--- src/rtl/if_fetch_pipe_if.sv ---
// Fetch-stage bundle: redirect/hazard controls, instruction-memory load port and the
// registered IF/ID outputs. The master drives controls; the slave is the fetch stage.
interface if_fetch_pipe_if #(
    parameter int unsigned XLEN       = 32,
    parameter int unsigned IMEM_DEPTH = 64
);
    localparam int unsigned AW = $clog2(IMEM_DEPTH);

    logic            PCSrc;
    logic [XLEN-1:0] PC_branch;
    logic            stall;
    logic            flush;
    logic            load_en;
    logic [AW-1:0]   load_addr;
    logic [XLEN-1:0] load_data;

    logic [XLEN-1:0] PC_plus_four_out;
    logic [XLEN-1:0] instruction_out;
    logic            valid_out;
    logic            fetch_fault_out;
    logic [31:0]     fetch_count;

    modport master (
        output PCSrc, PC_branch, stall, flush, load_en, load_addr, load_data,
        input  PC_plus_four_out, instruction_out, valid_out, fetch_fault_out, fetch_count
    );

    modport slave (
        input  PCSrc, PC_branch, stall, flush, load_en, load_addr, load_data,
        output PC_plus_four_out, instruction_out, valid_out, fetch_fault_out, fetch_count
    );
endinterface

--- src/rtl/if_fetch_pipe.sv ---
// Instruction-fetch stage: PC register, word-addressed instruction memory with a load
// port, and the IF/ID pipeline register with stall/flush/redirect handling.
module if_fetch_pipe #(
    parameter int unsigned     XLEN       = 32,
    parameter int unsigned     IMEM_DEPTH = 64,
    parameter logic [XLEN-1:0] RESET_PC   = '0
) (
    input logic            clock,
    input logic            reset_n,
    if_fetch_pipe_if.slave bus
);
    localparam int unsigned AW = $clog2(IMEM_DEPTH);

    // Memory contents survive reset; only the time-zero initialiser clears them.
    logic [XLEN-1:0] r_mem [IMEM_DEPTH] = '{default: '0};

    logic [XLEN-1:0] r_pc;
    logic [XLEN-1:0] r_pc4;
    logic [XLEN-1:0] r_instr;
    logic            r_valid;
    logic            r_fault;
    logic [31:0]     r_count;

    logic [XLEN-1:0] w_pc_plus4;
    logic            w_misaligned;
    logic            w_out_of_range;
    logic            w_fault;
    logic [XLEN-1:0] w_word;
    logic            w_capture;
    logic [XLEN-1:0] w_pc_next;

    always_comb begin
        w_pc_plus4     = r_pc + {{(XLEN-3){1'b0}}, 3'd4};
        w_misaligned   = |r_pc[1:0];
        w_out_of_range = |(r_pc >> (AW + 2));
        w_fault        = w_misaligned | w_out_of_range;
        w_word         = w_fault ? '0 : r_mem[r_pc[AW+1:2]];
        w_capture      = !bus.flush && !bus.stall;
    end

    // Redirect wins over stall so a taken branch is never lost while the front end is held.
    always_comb begin
        w_pc_next = r_pc;
        if (bus.PCSrc) begin
            w_pc_next = bus.PC_branch;
        end else if (!bus.stall) begin
            w_pc_next = w_pc_plus4;
        end
    end

    always_ff @(posedge clock) begin
        if (bus.load_en) begin
            r_mem[bus.load_addr] <= bus.load_data;
        end
    end

    always_ff @(posedge clock or negedge reset_n) begin
        if (!reset_n) begin
            r_pc <= RESET_PC;
        end else begin
            r_pc <= w_pc_next;
        end
    end

    always_ff @(posedge clock or negedge reset_n) begin
        if (!reset_n) begin
            r_pc4   <= '0;
            r_instr <= '0;
            r_valid <= 1'b0;
            r_fault <= 1'b0;
        end else if (bus.flush) begin
            r_pc4   <= '0;
            r_instr <= '0;
            r_valid <= 1'b0;
            r_fault <= 1'b0;
        end else if (!bus.stall) begin
            r_pc4   <= w_pc_plus4;
            r_instr <= w_word;
            r_valid <= 1'b1;
            r_fault <= w_fault;
        end
    end

    always_ff @(posedge clock or negedge reset_n) begin
        if (!reset_n) begin
            r_count <= '0;
        end else if (w_capture && (r_count != 32'hFFFF_FFFF)) begin
            r_count <= r_count + 32'd1;
        end
    end

    assign bus.PC_plus_four_out = r_pc4;
    assign bus.instruction_out  = r_instr;
    assign bus.valid_out        = r_valid;
    assign bus.fetch_fault_out  = r_fault;
    assign bus.fetch_count      = r_count;
endmodule

--- src/flat_wrapper.sv ---
// flat-port wrapper written by rule: the top's interface ports become plain ports
module if_fetch_pipe_flat 
#(
    parameter int unsigned     XLEN       = 32,
    parameter int unsigned     IMEM_DEPTH = 64,
    parameter logic [XLEN-1:0] RESET_PC   = '0
)
  (clock, reset_n, bus_PCSrc, bus_PC_branch, bus_stall, bus_flush, bus_load_en, bus_load_addr, bus_load_data, bus_PC_plus_four_out, bus_instruction_out, bus_valid_out, bus_fetch_fault_out, bus_fetch_count);
  if_fetch_pipe_if #(.XLEN(XLEN), .IMEM_DEPTH(IMEM_DEPTH)) bus_i ();
  input logic clock;
  input logic reset_n;
  input wire logic [$bits(bus_i.PCSrc)-1:0] bus_PCSrc;
  input wire logic [$bits(bus_i.PC_branch)-1:0] bus_PC_branch;
  input wire logic [$bits(bus_i.stall)-1:0] bus_stall;
  input wire logic [$bits(bus_i.flush)-1:0] bus_flush;
  input wire logic [$bits(bus_i.load_en)-1:0] bus_load_en;
  input wire logic [$bits(bus_i.load_addr)-1:0] bus_load_addr;
  input wire logic [$bits(bus_i.load_data)-1:0] bus_load_data;
  output wire logic [$bits(bus_i.PC_plus_four_out)-1:0] bus_PC_plus_four_out;
  output wire logic [$bits(bus_i.instruction_out)-1:0] bus_instruction_out;
  output wire logic [$bits(bus_i.valid_out)-1:0] bus_valid_out;
  output wire logic [$bits(bus_i.fetch_fault_out)-1:0] bus_fetch_fault_out;
  output wire logic [$bits(bus_i.fetch_count)-1:0] bus_fetch_count;
  assign bus_i.PCSrc = bus_PCSrc;
  assign bus_i.PC_branch = bus_PC_branch;
  assign bus_i.stall = bus_stall;
  assign bus_i.flush = bus_flush;
  assign bus_i.load_en = bus_load_en;
  assign bus_i.load_addr = bus_load_addr;
  assign bus_i.load_data = bus_load_data;
  assign bus_PC_plus_four_out = bus_i.PC_plus_four_out;
  assign bus_instruction_out = bus_i.instruction_out;
  assign bus_valid_out = bus_i.valid_out;
  assign bus_fetch_fault_out = bus_i.fetch_fault_out;
  assign bus_fetch_count = bus_i.fetch_count;
  if_fetch_pipe #(.XLEN(XLEN), .IMEM_DEPTH(IMEM_DEPTH), .RESET_PC(RESET_PC)) u_core (.clock(clock), .reset_n(reset_n), .bus(bus_i));
endmodule
--- config.mk ---
export PLATFORM = asap7
export DESIGN_NAME = if_fetch_pipe_flat
export DESIGN_NICKNAME = d
export VERILOG_FILES = /design/src/rtl/if_fetch_pipe_if.sv /design/src/rtl/if_fetch_pipe.sv /design/src/flat_wrapper.sv
export SDC_FILE = /design/constraint.sdc
export NUM_CORES = 2
export LEC_CHECK = 0
export BUFFER_PORTS_ARGS = -buffer_cell BUFx2_ASAP7_75t_R
export CAP_MARGIN = 25
export CORE_AREA = 1 1 50.4 50.6
export CORNER = TC
export CTS_CLUSTER_SIZE = 10
export DETAILED_ROUTE_END_ITERATION = 8
export DIE_AREA = 0 0 51.4 51.6
export PLACE_DENSITY = 0.79
export SLEW_MARGIN = 20
export SYNTH_ARGS = -nofsm -noshare
export SYNTH_HDL_FRONTEND = slang
export SYNTH_SLANG_ARGS = --single-unit
--- constraint.sdc ---
# times in ps, capacitances in fF
create_clock -name clock -period 530 [get_ports clock]
set_input_delay 106 -clock clock [delete_from_list [all_inputs] [get_ports clock]]
set_output_delay 106 -clock clock [all_outputs]
set_load 1 [all_outputs]
--- asap7_excerpts/config.mk ---
# Excerpt of asap7/config.mk
# The design's config.mk overrides what is set with ?=.
export DONT_USE_CELLS          = *x1p*_ASAP7* *xp*_ASAP7*
export DONT_USE_CELLS          += SDF* ICG*
export IO_PLACER_H             ?= M4
export IO_PLACER_V             ?= M5
export MIN_ROUTING_LAYER       ?= M2
export MIN_CLK_ROUTING_LAYER   ?= M4
export MAX_ROUTING_LAYER       ?= M7
--- asap7_excerpts/tech.lef ---
# Excerpt of asap7/lef/asap7_tech_1x_201209.lef
LAYER M1
  TYPE ROUTING ;
  DIRECTION VERTICAL ;
  PITCH 0.036 ;
  WIDTH 0.018 ;
END M1
LAYER M2
  TYPE ROUTING ;
  DIRECTION HORIZONTAL ;
  WIDTH 0.018 ;
  PITCH 0.045 0.036 ;
END M2
LAYER M3
  TYPE ROUTING ;
  DIRECTION VERTICAL ;
  PITCH 0.036 ;
  WIDTH 0.018 ;
END M3
LAYER M4
  TYPE ROUTING ;
  DIRECTION HORIZONTAL ;
  PITCH 0.048 ;
  WIDTH 0.024 ;
END M4
LAYER M5
  TYPE ROUTING ;
  DIRECTION VERTICAL ;
  PITCH 0.048 ;
  WIDTH 0.024 ;
END M5
LAYER M6
  TYPE ROUTING ;
  DIRECTION HORIZONTAL ;
  PITCH 0.064 ;
  WIDTH 0.032 ;
END M6
LAYER M7
  TYPE ROUTING ;
  DIRECTION VERTICAL ;
  PITCH 0.064 ;
  WIDTH 0.032 ;
  TYPE ROUTING ;
  DIRECTION VERTICAL ;
END M7
# Excerpt of asap7/lef/asap7sc7p5t_28_R_1x_220121a.lef
SITE asap7sc7p5t
  CLASS CORE ;
  SIZE 0.054 BY 0.270 ;
END asap7sc7p5t
--- asap7_excerpts/setRC.tcl ---
# Excerpt of asap7/setRC.tcl
# Resistance in kohm and capacitance in fF, per um of wire. Final timing uses extracted values instead.
set_layer_rc -layer M2 -resistance 4.62311E-02 -capacitance 1.84542E-01
set_layer_rc -layer M3 -resistance 3.63251E-02 -capacitance 1.53955E-01
set_layer_rc -layer M4 -resistance 2.03083E-02 -capacitance 1.89434E-01
set_layer_rc -layer M5 -resistance 1.93005E-02 -capacitance 1.71593E-01
set_layer_rc -layer M6 -resistance 1.18619E-02 -capacitance 1.76146E-01
set_layer_rc -layer M7 -resistance 1.25311E-02 -capacitance 1.47030E-01
set_wire_rc -signal -resistance 3.23151E-02 -capacitance 1.73323E-01
set_wire_rc -clock -resistance 5.13971E-02 -capacitance 1.44549E-01
--- asap7_excerpts/cells.lib ---
/* Excerpt of the cell library that the flow read, with its values unchanged. It holds, for a
   selection of cell families, the type with the most instances after synthesis. Some cells of the
   worst setup path after layout are included. Some of that path's arcs have their delay table, with
   only the index points near the path's slews and loads. The other tables are samples, cut to their
   first index points. All files have the units and conditions of the first. Other cells, attributes
   and tables are omitted. */
/* asap7/lib/NLDM/asap7sc7p5t_AO_RVT_TT_nldm_211120.lib.gz */
library (asap7sc7p5t_AO_RVT_TT_nldm_211120) {
  delay_model : table_lookup;
  capacitive_load_unit (1,ff);
  leakage_power_unit : "1pW";
  time_unit : "1ps";
  voltage_unit : "1V";
  input_threshold_pct_fall : 50;
  input_threshold_pct_rise : 50;
  nom_temperature : 25;
  nom_voltage : 0.7;
  output_threshold_pct_fall : 50;
  output_threshold_pct_rise : 50;
  slew_lower_threshold_pct_fall : 10;
  slew_lower_threshold_pct_rise : 10;
  slew_upper_threshold_pct_fall : 90;
  slew_upper_threshold_pct_rise : 90;
  operating_conditions (PVT_0P7V_25C) {
    process : 1;
    temperature : 25;
    voltage : 0.7;
  }
  cell (AO21x1_ASAP7_75t_R) {
    area : 0.08748;
    leakage_power () {
      value : 121.333;
    }
    pin (Y) {
      direction : output;
      function : "(A1 * A2) + (B)";
    }
    pin (A1) {
      direction : input;
      capacitance : 0.556025;
    }
    pin (A2) {
      direction : input;
      capacitance : 0.57002;
    }
    pin (B) {
      direction : input;
      capacitance : 0.570737;
    }
  }
}
/* asap7/lib/NLDM/asap7sc7p5t_INVBUF_RVT_TT_nldm_220122.lib.gz */
library (asap7sc7p5t_INVBUF_RVT_TT_nldm_211120) {
  lu_table_template (delay_template_7x7_x1) {
    variable_1 : input_net_transition;
    variable_2 : total_output_net_capacitance;
  }
  cell (BUFx2_ASAP7_75t_R) {
    area : 0.0729;
    leakage_power () {
      value : 136.426;
    }
    pin (Y) {
      direction : output;
      function : "A";
    }
    pin (A) {
      direction : input;
      capacitance : 0.534279;
    }
  }
  cell (BUFx6f_ASAP7_75t_R) {
    area : 0.1458;
    pin (Y) {
      direction : output;
      function : "A";
      timing () {
        related_pin : "A";
        timing_sense : positive_unate;
        timing_type : combinational;
        cell_fall (delay_template_7x7_x1) {
          index_1 ("80, 160");
          index_2 ("11.52, 23.04, 46.08");
          values ( \
            "42.1747, 49.1103, 61.9839", \
            "54.0969, 61.3466, 74.2953" \
          );
        }
      }
    }
    pin (A) {
      direction : input;
      capacitance : 1.20287;
    }
  }
  cell (INVx1_ASAP7_75t_R) {
    area : 0.04374;
    leakage_power () {
      value : 51.1588;
    }
    pin (Y) {
      direction : output;
      function : "!A";
    }
    pin (A) {
      direction : input;
      capacitance : 0.619928;
    }
  }
}
/* asap7/lib/NLDM/asap7sc7p5t_OA_RVT_TT_nldm_211120.lib.gz */
library (asap7sc7p5t_OA_RVT_TT_nldm_211120) {
  lu_table_template (delay_template_7x7_x1) {
    variable_1 : input_net_transition;
    variable_2 : total_output_net_capacitance;
  }
  cell (OA31x2_ASAP7_75t_R) {
    area : 0.2187;
    pin (Y) {
      direction : output;
      function : "(A1 * B1) + (A2 * B1) + (A3 * B1)";
      timing () {
        related_pin : "A3";
        timing_sense : positive_unate;
        timing_type : combinational;
        cell_rise (delay_template_7x7_x1) {
          index_1 ("20, 40");
          index_2 ("2.88, 5.76");
          values ( \
            "33.2785, 39.8913", \
            "39.0822, 45.7021" \
          );
        }
      }
    }
    pin (A1) {
      direction : input;
      capacitance : 0.881756;
    }
    pin (A2) {
      direction : input;
      capacitance : 0.886317;
    }
    pin (A3) {
      direction : input;
      capacitance : 1.06364;
    }
    pin (B1) {
      direction : input;
      capacitance : 0.5018;
    }
  }
}
/* asap7/lib/NLDM/asap7sc7p5t_SEQ_RVT_TT_nldm_220123.lib */
library (asap7sc7p5t_SEQ_RVT_TT_nldm_220123) {
  power_lut_template (passive_power_template_7x1) {
    variable_1 : input_transition_time;
  }
  cell (DFFHQNx1_ASAP7_75t_R) {
    area : 0.2916;
    leakage_power () {
      value : 229.737;
    }
    pin (QN) {
      direction : output;
      function : "IQN";
    }
    pin (CLK) {
      direction : input;
      capacitance : 0.474736;
      internal_power () {
        when : "(!D * !QN)";
        fall_power (passive_power_template_7x1) {
          index_1 ("5, 10");
          values ( \
            "0.573837, 0.570405" \
          );
        }
      }
    }
    pin (D) {
      direction : input;
      capacitance : 0.558822;
    }
    ff (IQN,IQNN) {
      clocked_on : "CLK";
      next_state : "!D";
    }
  }
}
/* asap7/lib/NLDM/asap7sc7p5t_SIMPLE_RVT_TT_nldm_211120.lib.gz */
library (asap7sc7p5t_SIMPLE_RVT_TT_nldm_211120) {
  lu_table_template (delay_template_7x7_x1) {
    variable_1 : input_net_transition;
    variable_2 : total_output_net_capacitance;
  }
  cell (AND3x1_ASAP7_75t_R) {
    area : 0.08748;
    pin (Y) {
      direction : output;
      function : "(A * B * C)";
      timing () {
        related_pin : "B";
        timing_sense : positive_unate;
        timing_type : combinational;
        cell_rise (delay_template_7x7_x1) {
          index_1 ("10, 20, 40");
          index_2 ("1.44, 2.88");
          values ( \
            "27.8392, 34.2918", \
            "30.0796, 36.5231", \
            "34.1009, 40.6426" \
          );
        }
      }
    }
    pin (A) {
      direction : input;
      capacitance : 0.589755;
    }
    pin (B) {
      direction : input;
      capacitance : 0.553015;
    }
    pin (C) {
      direction : input;
      capacitance : 0.55229;
    }
  }
  cell (NOR2x1_ASAP7_75t_R) {
    area : 0.08748;
    leakage_power () {
      value : 82.0628;
    }
    pin (Y) {
      direction : output;
      function : "(!A * !B)";
      timing () {
        related_pin : "B";
        timing_sense : negative_unate;
        timing_type : combinational;
        cell_fall (delay_template_7x7_x1) {
          index_1 ("80, 160");
          index_2 ("11.52, 23.04");
          values ( \
            "69.7167, 107.044", \
            "94.0984, 135.964" \
          );
        }
      }
    }
    pin (A) {
      direction : input;
      capacitance : 1.00136;
    }
    pin (B) {
      direction : input;
      capacitance : 1.01718;
    }
  }
}
* Use of the excerpt's cells after synthesis *
cells by type
  library cell                   count  area (um2)
  AO21x1                         2339   204.616
  NOR2x1                         2053   179.596
  DFFHQNx1                       2048   597.197
  BUFx2                          1100   80.190
  INVx1                          891    38.972
  AND3x1                         111    9.710
  OA31x2                         32     6.998
  BUFx6f                         1      0.146
  types not in the excerpt (31)  2875   336.113
  total                          11450  1453.539

* Worst setup path after layout, arc by arc *
Loads are pin plus wire capacitance. Wire resistance can move a delay away from a plain table lookup.

launch
  path kind = register -> register
  launch clock arrival = 121.5 ps

arcs
  library cell  arc      transitions  wire delay to the input (ps)  slew at the input (ps)  fanout  output load (fF)  cell delay (ps)
  DFFASRHQNx1   CLK->QN  rise->rise   0.0                           11.9                    8       11.17             103.0
  BUFx10        A->Y     rise->rise   1.5                           113.6                   65      46.98             49.0
  NOR2x1        B->Y     rise->fall   43.4                          144.4                   8       12.51             90.0
  BUFx6f        A->Y     fall->fall   7.4                           120.2                   15      23.78             50.2
  AOI22x1       B2->Y    fall->rise   7.7                           45.3                    1       0.60              19.6
  AND3x1        B->Y     rise->rise   0.0                           22.4                    1       2.67              35.7
  OA31x2        A3->Y    rise->rise   0.8                           31.4                    1       2.89              36.3
  AO221x1       B2->Y    rise->rise   0.9                           21.5                    1       0.76              26.7

at the end point
  data arrival time = 594.0 ps
  required time = 623.4 ps
  path slack = 29.5 ps

==> metrics.md <==
| Metric | Value |
|---|---|
| Vias | `101210` |
| Final Cycle Share | `94.44%` |
| Max-Slew Margin vs Limit | `19.92%` |
| CTS clk-pin slew, worst paths | `12 ps` |
| 1st-iter DRT viols | `2773` |
| Syn-to-layout area delta | `7.259%` |
| Skew final | `17.97 ps` |
| CTS tree | `built` |
| Fin Hold WS | `22.25 ps` |
| R2r setup slk | `29 ps` |
| Die X | `51.40 microns` |
| HP Class | `primary input to flop` |
| MaxCap Viol Count | `0` |
| Final nets | `11352` |
| Fill cell count | `11216` |
| Worst setup path endpoint | `u_core.bus.instruction_out[13]$_DFFE_PN0P_` |
| CTS Buf Count | `235` |
| DR WL M4 | `5.325 mm` |
| Drt total wl | `35.31 mm` |
| Pwr dens | `11000 mW/mm^2` |
| I/O pin count | `174` |
| Pins Over Slew Limit | `0` |
| Fin. Hold Viols | `0` |
| CP Capture Type | `flop` |
| Critical path data required time | `623 ps` |
| Total power | `17.15 mW` |
| Setup TNS | `0 ps` |
| YS warnings | `1` |
| Commonest non-fill, non-tap cell in the layout | `AO21x1` |
| Clock Latency Late Sink | `127 ps` |
| CTS Sinks | `2178` |
| Die area | `0.002652 sq mm` |
| Setup bufs post-CTS | `0` |
| Slew @ Worst Pin | `256.3 ps` |
| Status | `finished clean` |
| Yosys reg bits | `2178` |
| M3 wire len | `17.36 mm` |
| Sequential-to-total area share from yosys stat | `44.48%` |
| Most frequent cells in the layout | `AO21x1, NOR2x1, DFFHQNx1` |
| Fraction of layout cells with a size suffix above 1 | `20.00%` |
| Hold-fix buffers, CTS | `37` |
| Placed cells | `11460` |
| Cell row count | `183` |
| Vias in the first global route | `89657` |
| Post-DP HPWL | `22.03 mm` |
| H-tree levels | `4` |
| Via density | `8.585` |
| Syn Area/Cell | `0.1269 sq um` |
| VDD IR-drop max | `0.006003 V` |
| Highest clock rate | `1998 MHz` |
| Largest net degree at the start of global routing | `149` |
| # diodes | `0` |
| Leakage | `1314 nW` |
| Pre-Repair DR Iteration Count | `4` |
| CP max FO | `65` |
| Overflow after GRT | `0` |
| R2r worst-path depth | `7` |
| Core ar. | `0.002439 sq mm` |
| Final Non-Filler Cells | `11789` |
| Post-synth ARST share | `5.969%` |
| Root Driver | `BUFx16f` |
| Starting Density | `59.60%` |
| Setup violators final | `0` |
| PortBufs | `173` |
| Worst path arrival time | `594 ps` |
| Routed WL per cell | `2.995 microns` |
| Main synth FF type | `DFFHQNx1` |
| Drc violations | `0` |
| Worst r2r dst | `u_core.bus.instruction_out[13]$_DFFE_PN0P_` |
| Global-route wire length before repair | `51.89 mm` |
| Final worst path period need | `500.5 ps` |
| Critical path startpoint | `u_core.r_pc[4]$_DFFE_PN0P_` |
| RSZ-0062 raised after global routing | `false` |
| Gr usage total | `15.45%` |
| Routability cong. | `0.6001` |
| Die Height | `51.60 microns` |
| Synth Cell Area | `0.001454 sq mm` |
| Reg2reg start | `u_core.r_pc[4]$_DFFE_PN0P_` |
| Final ANT Viol Nets | `0` |
| Critical path startpoint category | `flop` |
| DP Area | `0.001446 sq mm` |
| PostCTS Resize Cnt | `0` |
| DRT M2 WL | `11.53 mm` |
| Bufs on Longest Clock Path | `3` |
| Synth Instances | `11450` |
| CP Class | `flop to flop` |
| Yosys cell types | `39` |
| Post-route cell area | `0.001559 sq mm` |
[stage by stage]
step                      utilization [%]  setup slack [ps]
final                               63.93             29.46
after global routing                63.93             43.68
after CTS                           63.93             78.71
after detailed placement            59.28             89.24
after floorplan                         -             148.9
after global placement              59.26             91.77
[how the worst min path moves through the flow]
stage	startpoint	endpoint	slack, ps	cells past startpoint
finish	bus_PC_branch[31]	u_core.r_pc[31]$_DFFE_PN0P_	22	3
CTS	bus_PC_branch[11]	u_core.r_pc[11]$_DFFE_PN0P_	0.3	3
global placement	u_core.bus.PC_plus_four_out[25]$_DFFE_PN0P_	u_core.bus.PC_plus_four_out[25]$_DFFE_PN0P_	58	1
floorplan	u_core.bus.PC_plus_four_out[25]$_DFFE_PN0P_	u_core.bus.PC_plus_four_out[25]$_DFFE_PN0P_	55	1
detailed placement	u_core.bus.PC_plus_four_out[13]$_DFFE_PN0P_	u_core.bus.PC_plus_four_out[13]$_DFFE_PN0P_	58	1
global route	bus_PC_branch[0]	u_core.r_pc[0]$_DFFE_PN0P_	13	3
[cells in the mapped netlist, types with 7 or more instances]
cell | count | area [sq um]
DFFASRHQNx1 | 130 | 49.28
OA31x2 | 32 | 6.998
OA33x2 | 64 | 9.331
AOI21x1 | 35 | 4.082
AO32x1 | 15 | 1.750
OAI21x1 | 22 | 2.566
OA21x2 | 45 | 4.593
AO21x1 | 2339 | 204.6
XNOR2x2 | 27 | 4.330
OR2x2 | 50 | 4.374
AND3x1 | 111 | 9.710
NOR2x1 | 2053 | 179.6
AND2x2 | 288 | 25.19
OR3x1 | 300 | 26.24
XOR2x2 | 15 | 2.406
OR4x1 | 24 | 2.449
AOI22x1 | 98 | 14.29
OA211x2 | 806 | 94.01
OR5x1 | 9 | 1.050
BUFx3 | 7 | 0.6124
AND4x1 | 20 | 2.041
NAND2x1 | 794 | 69.46
DFFHQNx1 | 2048 | 597.2
BUFx2 | 1100 | 80.19
AO33x2 | 64 | 9.331
AO221x1 | 32 | 4.666
INVx1 | 891 | 38.97
[worst max-delay path: stages, from the launching register on]
cell and delay, ps:
DFFASRHQNx1 103, BUFx10 49, NOR2x1 90, BUFx6f 50
AOI22x1 20, AND3x1 36, OA31x2 36, AO221x1 27
[metal layers]
layer | track usage (%) | vias up | part of all wire, %
M7 | 0 | - | 0.014
M3 | 32.47 | 7715 | 49
M6 | 0 | 4 | 0.054
M2 | 34.85 | 55231 | 33
M5 | 3.162 | 24 | 3.0
M4 | 4.818 | 792 | 15
M1 | - | 37444 | -
[flip-flops by register name, indices dropped and copies added (netlist names)]
register and flops:
u_core.r_pc 32, u_core.bus.fetch_fault_out 1, u_core.bus.valid_out 1, u_core.bus.fetch_count 32, u_core.r_mem 2048, u_core.bus.instruction_out 32, u_core.bus.PC_plus_four_out 32
[logic make-up after synthesis]
family | Yosys count | synth area share [%]
AO/OA/AOI/OAI | 3567 | 24.66
flip-flops | 2178 | 44.48
XOR/XNOR | 44 | 0.4875
buffers and inverters | 2007 | 8.312
other | 1 | 0.003009
AND/OR/NAND/NOR | 3653 | 22.06
[where the power goes]
group / total [mW] / internal [mW] / switching (mW)
clock network: 6.56 / 4.56 / 2.00
logic: 3.48 / 1.95 / 1.53
registers: 7.11 / 6.36 / 0.745
[final cells by class]
cell class	instances	area (sq um)	area share, %
Inverter	891	39.13	2.510
Sequential cell	2178	646.5	41.47
Timing Repair Buffer	576	57.56	3.692
Multi-Input combinational cell	7264	686.2	44.01
Tap cell	458	13.36	0.8566
Clock buffer	280	107.1	6.869
Clock inverter	12	3.558	0.2282
Tie cell	130	5.686	0.3647
No activity file was read; power rests on OpenSTA's default activity.
